## src/rtl/fifo_pkg.sv

```systemverilog
// Shared constants for the fifo_ctrl slice: output-stage state encodings
// and the depth / pointer-width helpers used by the controller and memory.
package fifo_pkg;

    localparam logic OUT_EMPTY = 1'b0;
    localparam logic OUT_VALID = 1'b1;

    localparam int DEFAULT_ADDR_SIZE = 4;
    localparam int DEFAULT_DATA_SIZE = 4;

    function automatic int fifo_depth(input int addr_size);
        return 1 << addr_size;
    endfunction

    // One extra bit beyond the address distinguishes full from empty.
    function automatic int ptr_width(input int addr_size);
        return addr_size + 1;
    endfunction

endpackage

```

## src/rtl/fifomem.sv

```systemverilog
// Storage array for fifo_ctrl: synchronous write, asynchronous read so the
// controller can register the head word straight into its output stage.
module fifomem
    import fifo_pkg::*;
#(
    parameter int DATA_SIZE = DEFAULT_DATA_SIZE,
    parameter int ADDR_SIZE = DEFAULT_ADDR_SIZE
) (
    input  logic                 wr_clk,
    input  logic                 rd_clk,
    input  logic                 rst,
    input  logic                 wr_en,
    input  logic [ADDR_SIZE-1:0] wr_addr,
    input  logic [DATA_SIZE-1:0] wr_data,
    input  logic [ADDR_SIZE-1:0] rd_addr,
    output logic [DATA_SIZE-1:0] rd_data
);

    localparam int DEPTH = fifo_depth(ADDR_SIZE);

    logic [DATA_SIZE-1:0] mem [DEPTH];

    // Read side is combinational; the read clock exists for interface symmetry.
    logic unused_rd_clk;
    assign unused_rd_clk = rd_clk;

    always_ff @(posedge wr_clk) begin
        if (wr_en && !rst) begin
            mem[wr_addr] <= wr_data;
        end
    end

    assign rd_data = mem[rd_addr];

endmodule

```

## src/rtl/fifo_ctrl.sv

```systemverilog
// FIFO controller: wrap-bit pointers over fifomem plus a one-entry registered
// output stage, giving DEPTH+1 words of capacity and flags from state only.
module fifo_ctrl
    import fifo_pkg::*;
#(
    parameter int DATA_SIZE = DEFAULT_DATA_SIZE,
    parameter int ADDR_SIZE = DEFAULT_ADDR_SIZE,
    parameter int AFULL_TH  = fifo_depth(ADDR_SIZE) - 1,
    parameter int AEMPTY_TH = 1
) (
    input  logic                 clk,
    input  logic                 rst_n,
    input  logic                 flush,
    input  logic                 push_valid,
    output logic                 push_ready,
    input  logic [DATA_SIZE-1:0] push_data,
    output logic                 pop_valid,
    input  logic                 pop_ready,
    output logic [DATA_SIZE-1:0] pop_data,
    output logic                 full,
    output logic                 empty,
    output logic                 almost_full,
    output logic                 almost_empty,
    output logic [ADDR_SIZE:0]   count
);

    localparam int PTR_W = ptr_width(ADDR_SIZE);
    localparam int DEPTH = fifo_depth(ADDR_SIZE);
    localparam logic [PTR_W-1:0] DEPTH_V   = PTR_W'(DEPTH);
    localparam logic [PTR_W-1:0] AFULL_V   = PTR_W'(AFULL_TH);
    localparam logic [PTR_W-1:0] AEMPTY_V  = PTR_W'(AEMPTY_TH);

    logic [PTR_W-1:0]     wptr_q, wptr_d, rptr_q, rptr_d, mem_count;
    logic                 state_q, state_d;
    logic [DATA_SIZE-1:0] pop_data_q, pop_data_d, rd_data;
    logic                 mem_full, mem_empty, push_fire, load;

    assign mem_count = wptr_q - rptr_q;
    assign mem_full  = (mem_count == DEPTH_V);
    assign mem_empty = (wptr_q == rptr_q);

    assign push_ready = !mem_full && !flush;
    assign push_fire  = push_valid && push_ready;
    // Stage refills whenever it is empty or its word leaves this cycle.
    assign load       = !mem_empty && ((state_q == OUT_EMPTY) || pop_ready);

    always_comb begin
        wptr_d     = wptr_q + PTR_W'(push_fire);
        rptr_d     = rptr_q + PTR_W'(load);
        state_d    = state_q;
        pop_data_d = pop_data_q;
        if (load) begin
            state_d    = OUT_VALID;
            pop_data_d = rd_data;
        end else if (pop_ready) begin
            state_d = OUT_EMPTY;
        end
        if (flush) begin
            wptr_d     = '0;
            rptr_d     = '0;
            state_d    = OUT_EMPTY;
            pop_data_d = pop_data_q;
        end
    end

    always_ff @(posedge clk or negedge rst_n) begin
        if (!rst_n) begin
            wptr_q     <= '0;
            rptr_q     <= '0;
            state_q    <= OUT_EMPTY;
            pop_data_q <= '0;
        end else begin
            wptr_q     <= wptr_d;
            rptr_q     <= rptr_d;
            state_q    <= state_d;
            pop_data_q <= pop_data_d;
        end
    end

    assign pop_valid    = (state_q == OUT_VALID);
    assign pop_data     = pop_data_q;
    assign count        = mem_count + PTR_W'(pop_valid);
    assign full         = mem_full;
    assign empty        = (count == '0);
    assign almost_full  = (count >= AFULL_V);
    assign almost_empty = (count <= AEMPTY_V);

    fifomem #(
        .DATA_SIZE(DATA_SIZE),
        .ADDR_SIZE(ADDR_SIZE)
    ) u_mem (
        .wr_clk  (clk),
        .rd_clk  (clk),
        .rst     (!rst_n),
        .wr_en   (push_fire),
        .wr_addr (wptr_q[ADDR_SIZE-1:0]),
        .wr_data (push_data),
        .rd_addr (rptr_q[ADDR_SIZE-1:0]),
        .rd_data (rd_data)
    );

endmodule

```

## config.mk

```make
export PLATFORM = ihp-sg13g2
export DESIGN_NAME = fifo_ctrl
export DESIGN_NICKNAME = d
export VERILOG_FILES = /design/src/rtl/fifo_pkg.sv /design/src/rtl/fifomem.sv /design/src/rtl/fifo_ctrl.sv
export SDC_FILE = /design/constraint.sdc
export NUM_CORES = 1
export LEC_CHECK = 0
export BUFFER_PORTS_ARGS = -buffer_cell sg13g2_buf_2
export CORE_UTILIZATION = 45
export DETAILED_ROUTE_END_ITERATION = 6
export RECOVER_POWER = 25
export REMOVE_ABC_BUFFERS = 1
export SYNTH_ARGS = -nofsm -noshare
export SYNTH_HDL_FRONTEND = slang
export SYNTH_SLANG_ARGS = --single-unit
```

## constraint.sdc

```tcl
create_clock -name clk -period 1.9 [get_ports clk]
set_clock_uncertainty 0.05 [all_clocks]
set_input_delay 0.095 -clock clk [delete_from_list [all_inputs] [get_ports clk]]
set_output_delay 0.095 -clock clk [all_outputs]
set_load 0.01 [all_outputs]
```

==> results.py, run 1 <==
metrics = {
    "cells_and_area": {
        "mostFrequentLayoutCells": "dfrbpq_1 (77), mux2_1 (71), tiehi (64)",
        "nFillCells": 898,
        "n_antenna_cell": 0,
        "drive_gt1_share_pct": 15.4,
        "nets": 484,
        "final_common_cell": "dfrbpq_1",
        "syn_to_final_growth_pct": 17.5,
    },
    "min_path": {
        "min_from": "push_valid",
        "hold_path_class": "in -> reg",
    },
    "setup_path": {
        "worstPathArrival_ns": 1.67,
        "cp-end-kind": "output pin",
        "path_buf_inv": 2,
        "required_ns": 1.75,
        "startpoint": "wptr_q[1]",
        "crit_path_max_incr_delay_ns": 0.23,
        "slowest_stage": "xnor2_1",
        "start_kind": "register",
        "path_class": "reg -> out",
        "path_max_fanout": 5,
        "path_delay_family": "XOR/XNOR gates",
        "r2r-start": "rptr_q[0]",
        "critPathMostFrequentCell": "buf_2",
        "crit_path_cell_trace": "xor2_1, buf_2, mux2_1, nand2_2, nor2b_1, a221oi_1, xnor2_1, a21o_1, buf_2",
    },
    "yosys": {
        "syn_inst": 333,
        "yosysWarnings": 1,
        "synth_seq_cells": 79,
        "ys_types": 32,
        "synth_area_um2": 7780,
        "syn_avg_cell_area_um2": 23.4,
        "synth_seq_area_share_pct": 49.7,
    },
    "timing": {
        "tightest_slew_ns": 0.374,
        "min_period_over_period_pct": 95.6,
        "setup_viol": 0,
        "slew_viol_final": 0,
        "rsz0062_at_grt": "true",
        "fin_ws_ns": 0.0834,
        "finalCriticalPeriod_ns": 1.82,
        "finalHoldViolCount": 0,
        "drv_fanout": 1,
        "max-slew-margin-rel_pct": 85.1,
        "max_freq_mhz": 550,
    },
    "power": {
        "power_leakage_uw": 0.530,
        "ir_drop_uv": 17900,
        "p_total_uw": 5140,
        "power_per_cell_area_nw_per_um2": 562,
    },
    "global_route": {
        "grt_max_degree": 17,
        "grt_pass1_vias": 3078,
        "antenna_found_initial": 0,
        "grtUsageTotal_pct": 6.71,
        "grt_first_pass_wirelength_mm": 20.9,
        "overflow": 0,
    },
    "clock_network": {
        "htreeDepth": 4,
        "cts_tree": "done",
        "numClockSinks": 79,
        "root_buffer": "buf_4",
        "clock_latency_ns": 0.33,
        "cts-buffers-inserted": 17,
        "clkSlewWorstSetupHoldPaths_ns": 0.03,
        "ctsLongestPathBuffers": 2,
    },
    "route": {
        "totalWireLength_mm": 13.4,
        "metal4_wirelength_um": 129,
        "via_count": 2853,
        "route.detailed.wl_per_inst_um": 28.2,
        "ant_nets": 0,
        "metal2_length_mm": 7.02,
        "drc_errors": 0,
        "drt_first_pass_iters": 4,
        "metal3_length_mm": 6.21,
        "drtIter0Drc": 123,
        "viasPerCell": 6.02,
    },
    "place": {
        "port_buffers": 23,
        "dp_worst_setup_slack_ns": 0.0684,
        "gp_congestion": 0.481,
        "hpwlAfterDp_mm": 10.1,
    },
    "run": {
        "max-cap-violations": 0,
    },
    "die": {
        "dieArea_um2": 27700,
        "initial_core_util_pct": 46.2,
        "dieWidth_um": 167,
        "floorplan.rows": 34,
        "core_area_um2": 16800,
        "tap_cells": 0,
        "ios": 24,
        "die_y_um": 167,
    },
    "run_status": {
        "violations": "max-fanout violations",
        "status": "finished with violations",
    },
}
==> worst register-to-register path, delay by kind of cell, from the launching register on <==
family	cells	stage delay, ns
muxes	1	0.23
buffers and inverters	1	0.14
AOI/OAI and AO/OA	2	0.31
xor gates and xnor gates	1	0.15
and+or+nand+nor	3	0.57
DFF	1	0.22
==> worst paths after layout <==
| path | to | slack [ns] | cells after the start |
|---|---|---|---|
| min in group asynchronous | pop_data[1] | 0.43 | 2 |
| setup reg to reg | u_mem.mem[6][2] | 0.11 | 8 |
| max in group asynchronous | wptr_q[2] | 1.08 | 3 |
| setup / recovery | almost_full | 0.08 | 9 |
| hold reg to reg | u_mem.mem[14][2] | 0.27 | 1 |
| hold / removal | wptr_q[0] | 0.02 | 4 |
==> cells in the mapped netlist <==
library cell | n | area [um2]
o21ai_1 | 8 | 72.6
or2_1 | 2 | 18.1
mux2_1 | 71 | 1290
a221oi_1 | 2 | 29.0
buf_16 | 1 | 45.4
nor2b_2 | 1 | 12.7
nor4_2 | 16 | 348
nand2_1 | 16 | 116
inv_1 | 9 | 49.0
xnor2_1 | 13 | 189
a22oi_1 | 2 | 21.7
nor2_1 | 14 | 102
mux4_1 | 20 | 762
buf_8 | 5 | 118
nand2b_1 | 4 | 36.3
xor2_1 | 11 | 160
or3_1 | 3 | 38.1
nand3_1 | 6 | 54.4
buf_2 | 3 | 27.2
buf_1 | 18 | 131
nor2b_1 | 6 | 54.4
and2_1 | 1 | 9.07
a21o_1 | 1 | 12.7
nor4_1 | 2 | 21.8
tiehi | 1 | 7.26
a21oi_1 | 8 | 72.6
nor2_2 | 1 | 10.9
nor3_1 | 3 | 27.2
nand3b_1 | 3 | 38.1
dfrbpq_1 | 79 | 3870
nand4_1 | 1 | 10.9
buf_4 | 2 | 29.0
==> what timing repair did <==
action / 4_1_cts / 5_1_grt
endpoints found under the setup margin: 4 / 64
pin swaps: 2 / 15
hold buffers: 7 / 0
resized for setup: 6 / 9
endpoints found under the hold margin: 21 / 0
setup buffers: 5 / 16
==> through the flow <==
stage	utilization [%]	cell area (um2)	TNS, ns	hold slack, ns	std cells
5_1_grt	54.3	9140	-0.125	0.0141	474
2_1_floorplan	-	7890	-46.26	0.0977	367
3_5_place_dp	49.8	8380	0	0.224	428
3_3_place_gp	49.8	8380	0	0.226	428
6_report	54.3	9140	0	0.0234	474
4_1_cts	53.2	8950	0	0.00351	458
==> metal layers <==
layer	vias to the layer above	share of wire, %	global-route usage [%]
Metal2	1320	53	16.2
Metal1	1504	-	-
Metal5	-	0.10	0
Metal4	2	0.96	0
Metal3	27	46	11.2
==> cell type report <==
type	instances	area [um2]	area share [%]
Multi-Input combinational cell	215	3530	38.6
Sequential cell	79	3870	42.4
Inverter	9	50.8	0.556
Tie cell	64	464	5.08
Clock buffer	17	392	4.29
Timing Repair Buffer	89	824	9.01
Clock inverter	1	5.44	0.0595
==> power by group <==
group / switching, uW / internal, uW
clock: 426 / 635
sequential: 88.0 / 2550
combinational: 714 / 724
==> state kept, by name (all words and copies together), names as in the netlist <==
register,count
pop_valid,1
rptr_q,5
wptr_q,5
pop_data,4
u_mem.mem,64
==> cells by family after synthesis <==
kind of cell | synth area share, %
AND/OR/NAND/NOR | 11.5
multiplexers | 26.3
XOR/XNOR | 4.48
buffers and inverters | 5.13
flip-flops | 49.7
AO/OA/AOI/OAI | 2.68
other | 0.0933
(Power assumes the default switching activity.)
==> run 2, diff against run 1 <==
- CORE_UTILIZATION: 45 -> 61
- PLACE_DENSITY: default -> 0.82
==> run 2 against run 1 <==
Compared with the run above: the flow finishes with violations (max-fanout violations, negative setup slack); critical endpoint is now u_mem.mem[8][1]; clock-buffer cell count unchanged; largest power group unchanged; worst setup slack got worse by 0.12 ns; non-clock buffer count decreased by 1; highest routed layer unchanged.
==> results.py, run 2 (synthesis results as in run 1) <==
metrics = {
    "run_status": {
        "status": "finished with violations",
        "violations": "max-fanout violations, negative setup slack",
    },
    "clock_network": {
        "cts_tree": "done",
        "ctsLongestPathBuffers": 2,
        "htreeDepth": 4,
        "clock_latency_ns": 0.33,
        "cts-buffers-inserted": 17,
        "clkSlewWorstSetupHoldPaths_ns": 0.03,
        "root_buffer": "buf_4",
        "numClockSinks": 79,
    },
    "route": {
        "drc_errors": 0,
        "totalWireLength_mm": 13.2,
        "metal2_length_mm": 6.89,
        "drtIter0Drc": 189,
        "metal4_wirelength_um": 574,
        "drt_first_pass_iters": 4,
        "metal3_length_mm": 5.75,
        "viasPerCell": 6.21,
        "via_count": 2939,
        "ant_nets": 0,
        "route.detailed.wl_per_inst_um": 28.0,
    },
    "power": {
        "clock_power_share_pct": 20.4,
        "power_per_cell_area_nw_per_um2": 558,
        "power_leakage_uw": 0.262,
        "ir_drop_uv": 7110,
        "intPower_uw": 3920,
        "p_seq_share_pct": 51.8,
        "power_frac_comb_pct": 27.8,
        "p_sw_share_pct": 23.7,
        "power_switching_uw": 1220,
        "p_total_uw": 5140,
    },
    "cells_and_area": {
        "drive_gt1_share_pct": 16.7,
        "n_antenna_cell": 0,
        "nFillCells": 465,
        "multiInputGateArea_um2": 3520,
        "syn_to_final_growth_pct": 18.3,
        "largest_reg_flops": 64,
        "largest-register": "u_mem.mem",
        "final_common_cell": "dfrbpq_1",
        "nets": 483,
        "biggestRegsByFlops": "u_mem.mem: 64 flops, rptr_q: 5 flops, wptr_q: 5 flops",
        "stdcell_area_um2": 9210,
        "seqCellArea_um2": 3880,
        "mostFrequentLayoutCells": "dfrbpq_1 (75), mux2_1 (71), tiehi (64)",
    },
    "setup_path": {
        "path_class": "reg -> reg",
        "path_buf_inv": 3,
        "crit_path_cell_trace": "nand2b_1, o21ai_1, nand3_1, xnor2_1, o21ai_1, buf_1, buf_4, nor4_2, buf_2, mux2_1",
        "cp-end-kind": "register",
        "worstPathArrival_ns": 2.10,
        "r2r-start": "wptr_q[0]",
        "slowest_stage": "nor4_2",
        "crit_path_max_incr_delay_ns": 0.23,
        "startpoint": "wptr_q[0]",
        "critPathMostFrequentCell": "o21ai_1",
        "path_max_fanout": 8,
        "start_kind": "register",
        "path_delay_family": "simple AND/OR/NAND/NOR gates",
        "required_ns": 2.06,
    },
    "global_route": {
        "metal4_usage_pct": 0.168,
        "grt_max_degree": 17,
        "grtUsageTotal_pct": 8.47,
        "grt_pass1_vias": 3066,
        "antenna_found_initial": 0,
        "metal3_usage_pct": 13.1,
        "grt_busiest_layer": "Metal2",
        "grt_use_metal2_pct": 21.6,
        "overflow": 0,
        "grt_first_pass_wirelength_mm": 20.8,
    },
    "timing": {
        "tightest_slew_ns": 0.438,
        "max-slew-margin-rel_pct": 82.5,
        "rsz0062_at_grt": "true",
        "finalHoldViolCount": 0,
        "drv_fanout": 1,
        "finalCriticalPeriod_ns": 1.94,
        "slew_viol_final": 0,
        "fin_ws_ns": -0.0361,
        "max_freq_mhz": 517,
        "setup_viol": 3,
        "min_period_over_period_pct": 102,
    },
    "die": {
        "ios": 24,
        "initial_core_util_pct": 63.2,
        "core_area_um2": 12300,
        "dieWidth_um": 148,
        "tap_cells": 0,
        "dieArea_um2": 21900,
        "floorplan.rows": 29,
        "die_y_um": 148,
    },
    "run": {
        "max-cap-violations": 0,
    },
    "min_path": {
        "hold_path_class": "in -> reg",
        "min_from": "push_valid",
    },
    "place": {
        "gp_congestion": 0.469,
        "hpwlAfterDp_mm": 9.55,
        "port_buffers": 23,
        "placed_area_um2": 8350,
    },
}
run 2: cell count changes in the layout (fill, tap and decap cells not counted), sizes merged:
| cell | before | now |
|---|---|---|
| dlygate4sd3 | 7 | 5 |
| buf | 99 | 100 |
run 2: timing repair:
item                       in CTS  in global routing
setup endpoints to repair       4                 66
pin swaps                       5                 24
hold endpoints to repair       12                  0
hold buffers                    5                  0
resized for setup               2                 15
setup buffers                   3                 23
run 2: path summary, 6_finish.rpt:
check	slack, ns	endpoint	depth (start not counted)
worst min register to register	0.27	u_mem.mem[6][2]	1
worst max-delay path	-0.04	u_mem.mem[8][1]	10
worst max register to register	-0.04	u_mem.mem[8][1]	10
worst min-delay path	0.03	wptr_q[0]	4
max in group asynchronous	1.28	wptr_q[4]	3
min in group asynchronous	0.23	pop_data[1]	2
run 2: area by class of cell:
| cell class | instances | share of cell area, % |
|---|---|---|
| clock buffers | 17 | 4.26 |
| tie cells | 64 | 5.04 |
| clock inverters | 1 | 0.0591 |
| flip-flops and latches | 79 | 42.1 |
| multi-input cells | 215 | 38.3 |
| inverters | 9 | 0.532 |
| repair buffers | 88 | 9.75 |
run 2: power groups by stage:
stage	Sequential, uW	Combinational (uW)	Clock (uW)
2_1_floorplan	2700	823	0
3_3_place_gp	2670	1260	0
3_5_place_dp	2670	1290	0
4_1_cts	2650	1330	1060
5_1_grt	2680	1550	1130
6_report	2660	1430	1050
run 2: worst min-delay path, delay by kind of cell:
family	cells	cell delay, ns
XOR/XNOR	1	0.06
buffers and inverters	1	0.08
AND/OR/NAND/NOR	1	0.07
AO/OA/AOI/OAI	1	0.06
run 2: stage by stage:
stage / util (%) / instances / hold WS (ns) / setup slack, ns / setup TNS (ns)
after floorplan: - / 367 / 0.0977 / -0.720 / -46.26
after global placement: 67.8 / 424 / 0.202 / 0.132 / 0
after detailed placement: 67.8 / 424 / 0.206 / 0.0905 / 0
after CTS: 71.9 / 450 / 0.00385 / 0.00596 / 0
after global routing: 74.8 / 473 / 0.0127 / -0.131 / -0.634
final: 74.8 / 473 / 0.0259 / -0.0361 / -0.106
run 2: layer usage:
metal	up-vias	share of wire, %
Metal1	1499	-
Metal2	1349	52
Metal3	88	43
Metal4	3	4.3
Metal5	-	0.14
==> run 3, diff against run 2 <==
--- a/constraint.sdc
+++ b/constraint.sdc
@@ -4,2 +4,2 @@
 set_output_delay 0.095 -clock clk [all_outputs]
-set_load 0.01 [all_outputs]
+set_load 0.02 [all_outputs]
==> run 3 against run 2 <==
Compared with the run above: the run ends with max-fanout violations unresolved; critical path depth down 1; register-to-register slack better by 0.11 ns; sequential cell count unchanged; worst setup slack better by 0.075 ns; non-clock buffer count down 8; core utilization down 0.63 points; worst hold slack better by 0.074 ns; clock-buffer cell count unchanged; first-iteration DRC count down 4.8%; clock power about the same; critical path type is now reg -> out; largest cell class unchanged; largest power group unchanged.
==> results.py, run 3 (synthesis results as in run 1) <==
metrics = {
    "global_route": {
        "grtUsageTotal_pct": 8.22,
        "antenna_found_initial": 0,
        "grt_max_degree": 17,
        "overflow": 0,
        "grt_pass1_vias": 2979,
        "grt_first_pass_wirelength_mm": 19.8,
    },
    "clock_network": {
        "cts_tree": "done",
        "root_buffer": "buf_4",
        "ctsLongestPathBuffers": 2,
        "clkSlewWorstSetupHoldPaths_ns": 0.03,
        "htreeDepth": 4,
        "numClockSinks": 79,
        "clock_latency_ns": 0.33,
        "cts-buffers-inserted": 17,
    },
    "place": {
        "port_buffers": 23,
        "hpwlAfterDp_mm": 9.41,
        "gp_congestion": 0.461,
    },
    "setup_path": {
        "worstPathArrival_ns": 1.72,
        "path_class": "reg -> out",
        "cp-end-kind": "output pin",
        "required_ns": 1.75,
        "path_max_fanout": 8,
        "start_kind": "register",
    },
    "die": {
        "die_y_um": 148,
        "dieWidth_um": 148,
        "tap_cells": 0,
        "dieArea_um2": 21900,
        "initial_core_util_pct": 63.2,
        "core_area_um2": 12300,
        "ios": 24,
        "floorplan.rows": 29,
    },
    "timing": {
        "drv_fanout": 1,
        "slew_viol_final": 0,
        "finalCriticalPeriod_ns": 1.86,
        "rsz0062_at_grt": "true",
        "hold_slack_ns": 0.0997,
        "max-slew-margin-rel_pct": 82.5,
        "max_freq_mhz": 537,
        "finalHoldViolCount": 0,
        "min_period_over_period_pct": 97.9,
        "tightest_slew_ns": 0.438,
        "setup_viol": 0,
    },
    "route": {
        "route.detailed.wl_per_inst_um": 27.3,
        "via_count": 2839,
        "viasPerCell": 6.11,
        "drc_errors": 0,
        "drtIter0Drc": 180,
        "ant_nets": 0,
        "totalWireLength_mm": 12.7,
        "drt_first_pass_iters": 4,
    },
    "run_status": {
        "violations": "max-fanout violations",
        "status": "finished with violations",
    },
    "cells_and_area": {
        "mostFrequentLayoutCells": "dfrbpq_1 (75), mux2_1 (71), tiehi (64)",
        "largest_reg_flops": 64,
        "syn_to_final_growth_pct": 17.3,
        "drive_gt1_share_pct": 17.4,
        "final_common_cell": "dfrbpq_1",
        "nets": 475,
        "n_antenna_cell": 0,
        "biggestRegsByFlops": "u_mem.mem: 64 flops, rptr_q: 5 flops, wptr_q: 5 flops",
        "largest-register": "u_mem.mem",
        "post-route-util_pct": 74.2,
    },
    "power": {
        "power_per_cell_area_nw_per_um2": 572,
        "ir_drop_uv": 12000,
        "power_leakage_uw": 0.262,
    },
    "min_path": {
        "hold_path_class": "in -> reg",
    },
    "run": {
        "max-cap-violations": 0,
    },
}
-- run 3: changes by cell type in the layout (fill, tap and decap cells not counted), moves of 2 or more --
| cell | delta |
|---|---|
| dlygate4sd3_1 | +2 |
| buf_1 | -8 |
| buf_8 | -4 |
| buf_2 | +3 |
-- run 3: cell type report --
type / count / area (um2)
Clock inverter: 1 / 5.44
Inverter: 9 / 49.0
Timing Repair Buffer: 80 / 791
Multi-Input combinational cell: 215 / 3550
Sequential cell: 79 / 3880
Tie cell: 64 / 464
Fill cell: 485 / 3180
Clock buffer: 17 / 392
-- run 3: final timing paths --
kind | start | cells past startpoint | slack (ns) | to
max in group asynchronous | rst_n | 2 | 1.55 | rptr_q[4]
min | push_data[1] | 3 | 0.1 | u_mem.mem[8][1]
min reg2reg | u_mem.mem[12][1] | 1 | 0.27 | u_mem.mem[12][1]
max reg2reg | wptr_q[0] | 9 | 0.07 | u_mem.mem[3][2]
max | wptr_q[1] | 9 | 0.04 | almost_empty
min in group asynchronous | rst_n | 2 | 0.21 | wptr_q[0]
-- run 3: repair_timing --
item | in CTS | in global routing
gates resized for setup | 4 | 15
setup buffers | 6 | 10
pin swaps | 4 | 21
setup endpoints to repair | 4 | 65
hold endpoints to repair | 12 | 0
hold buffers | 7 | 0
-- run 3: critical path, cell delays in order, from the launching register on --
cell and delay [ns]:
dfrbpq_2 0.23, xor2_1 0.16, mux2_1 0.14, nand2_2 0.08, nor2b_1 0.09, a221oi_1 0.17, xnor2_1 0.17, buf_1 0.12
nor3_2 0.10, buf_2 0.12
-- run 3: power by group --
| group | switching [uW] | internal, uW | total, uW |
|---|---|---|---|
| clock | 412 | 635 | 1050 |
| sequential | 101 | 2560 | 2660 |
| combinational | 783 | 738 | 1520 |
-- run 3: metal layers --
metal / track usage, % / routed length (um) / up-vias
Metal4: 0.168 / 334 / 4
Metal5: 0 / 20 / -
Metal3: 13.6 / 5710 / 57
Metal1: - / - / 1478
Metal2: 19.8 / 6640 / 1300
-- run 3: per-stage QoR --
stage                     total power (uW)  area (um2)  cells  setup WS [ns]  TNS, ns
after CTS                             5170        8930    455       0.000810        0
after floorplan                       3610        7890    367         -0.720   -46.77
after global placement                4030        8360    424          0.121        0
final                                 5220        9130    465         0.0391        0
after detailed placement              4060        8360    424          0.104        0
after global routing                  5450        9130    465        -0.0437  -0.0472
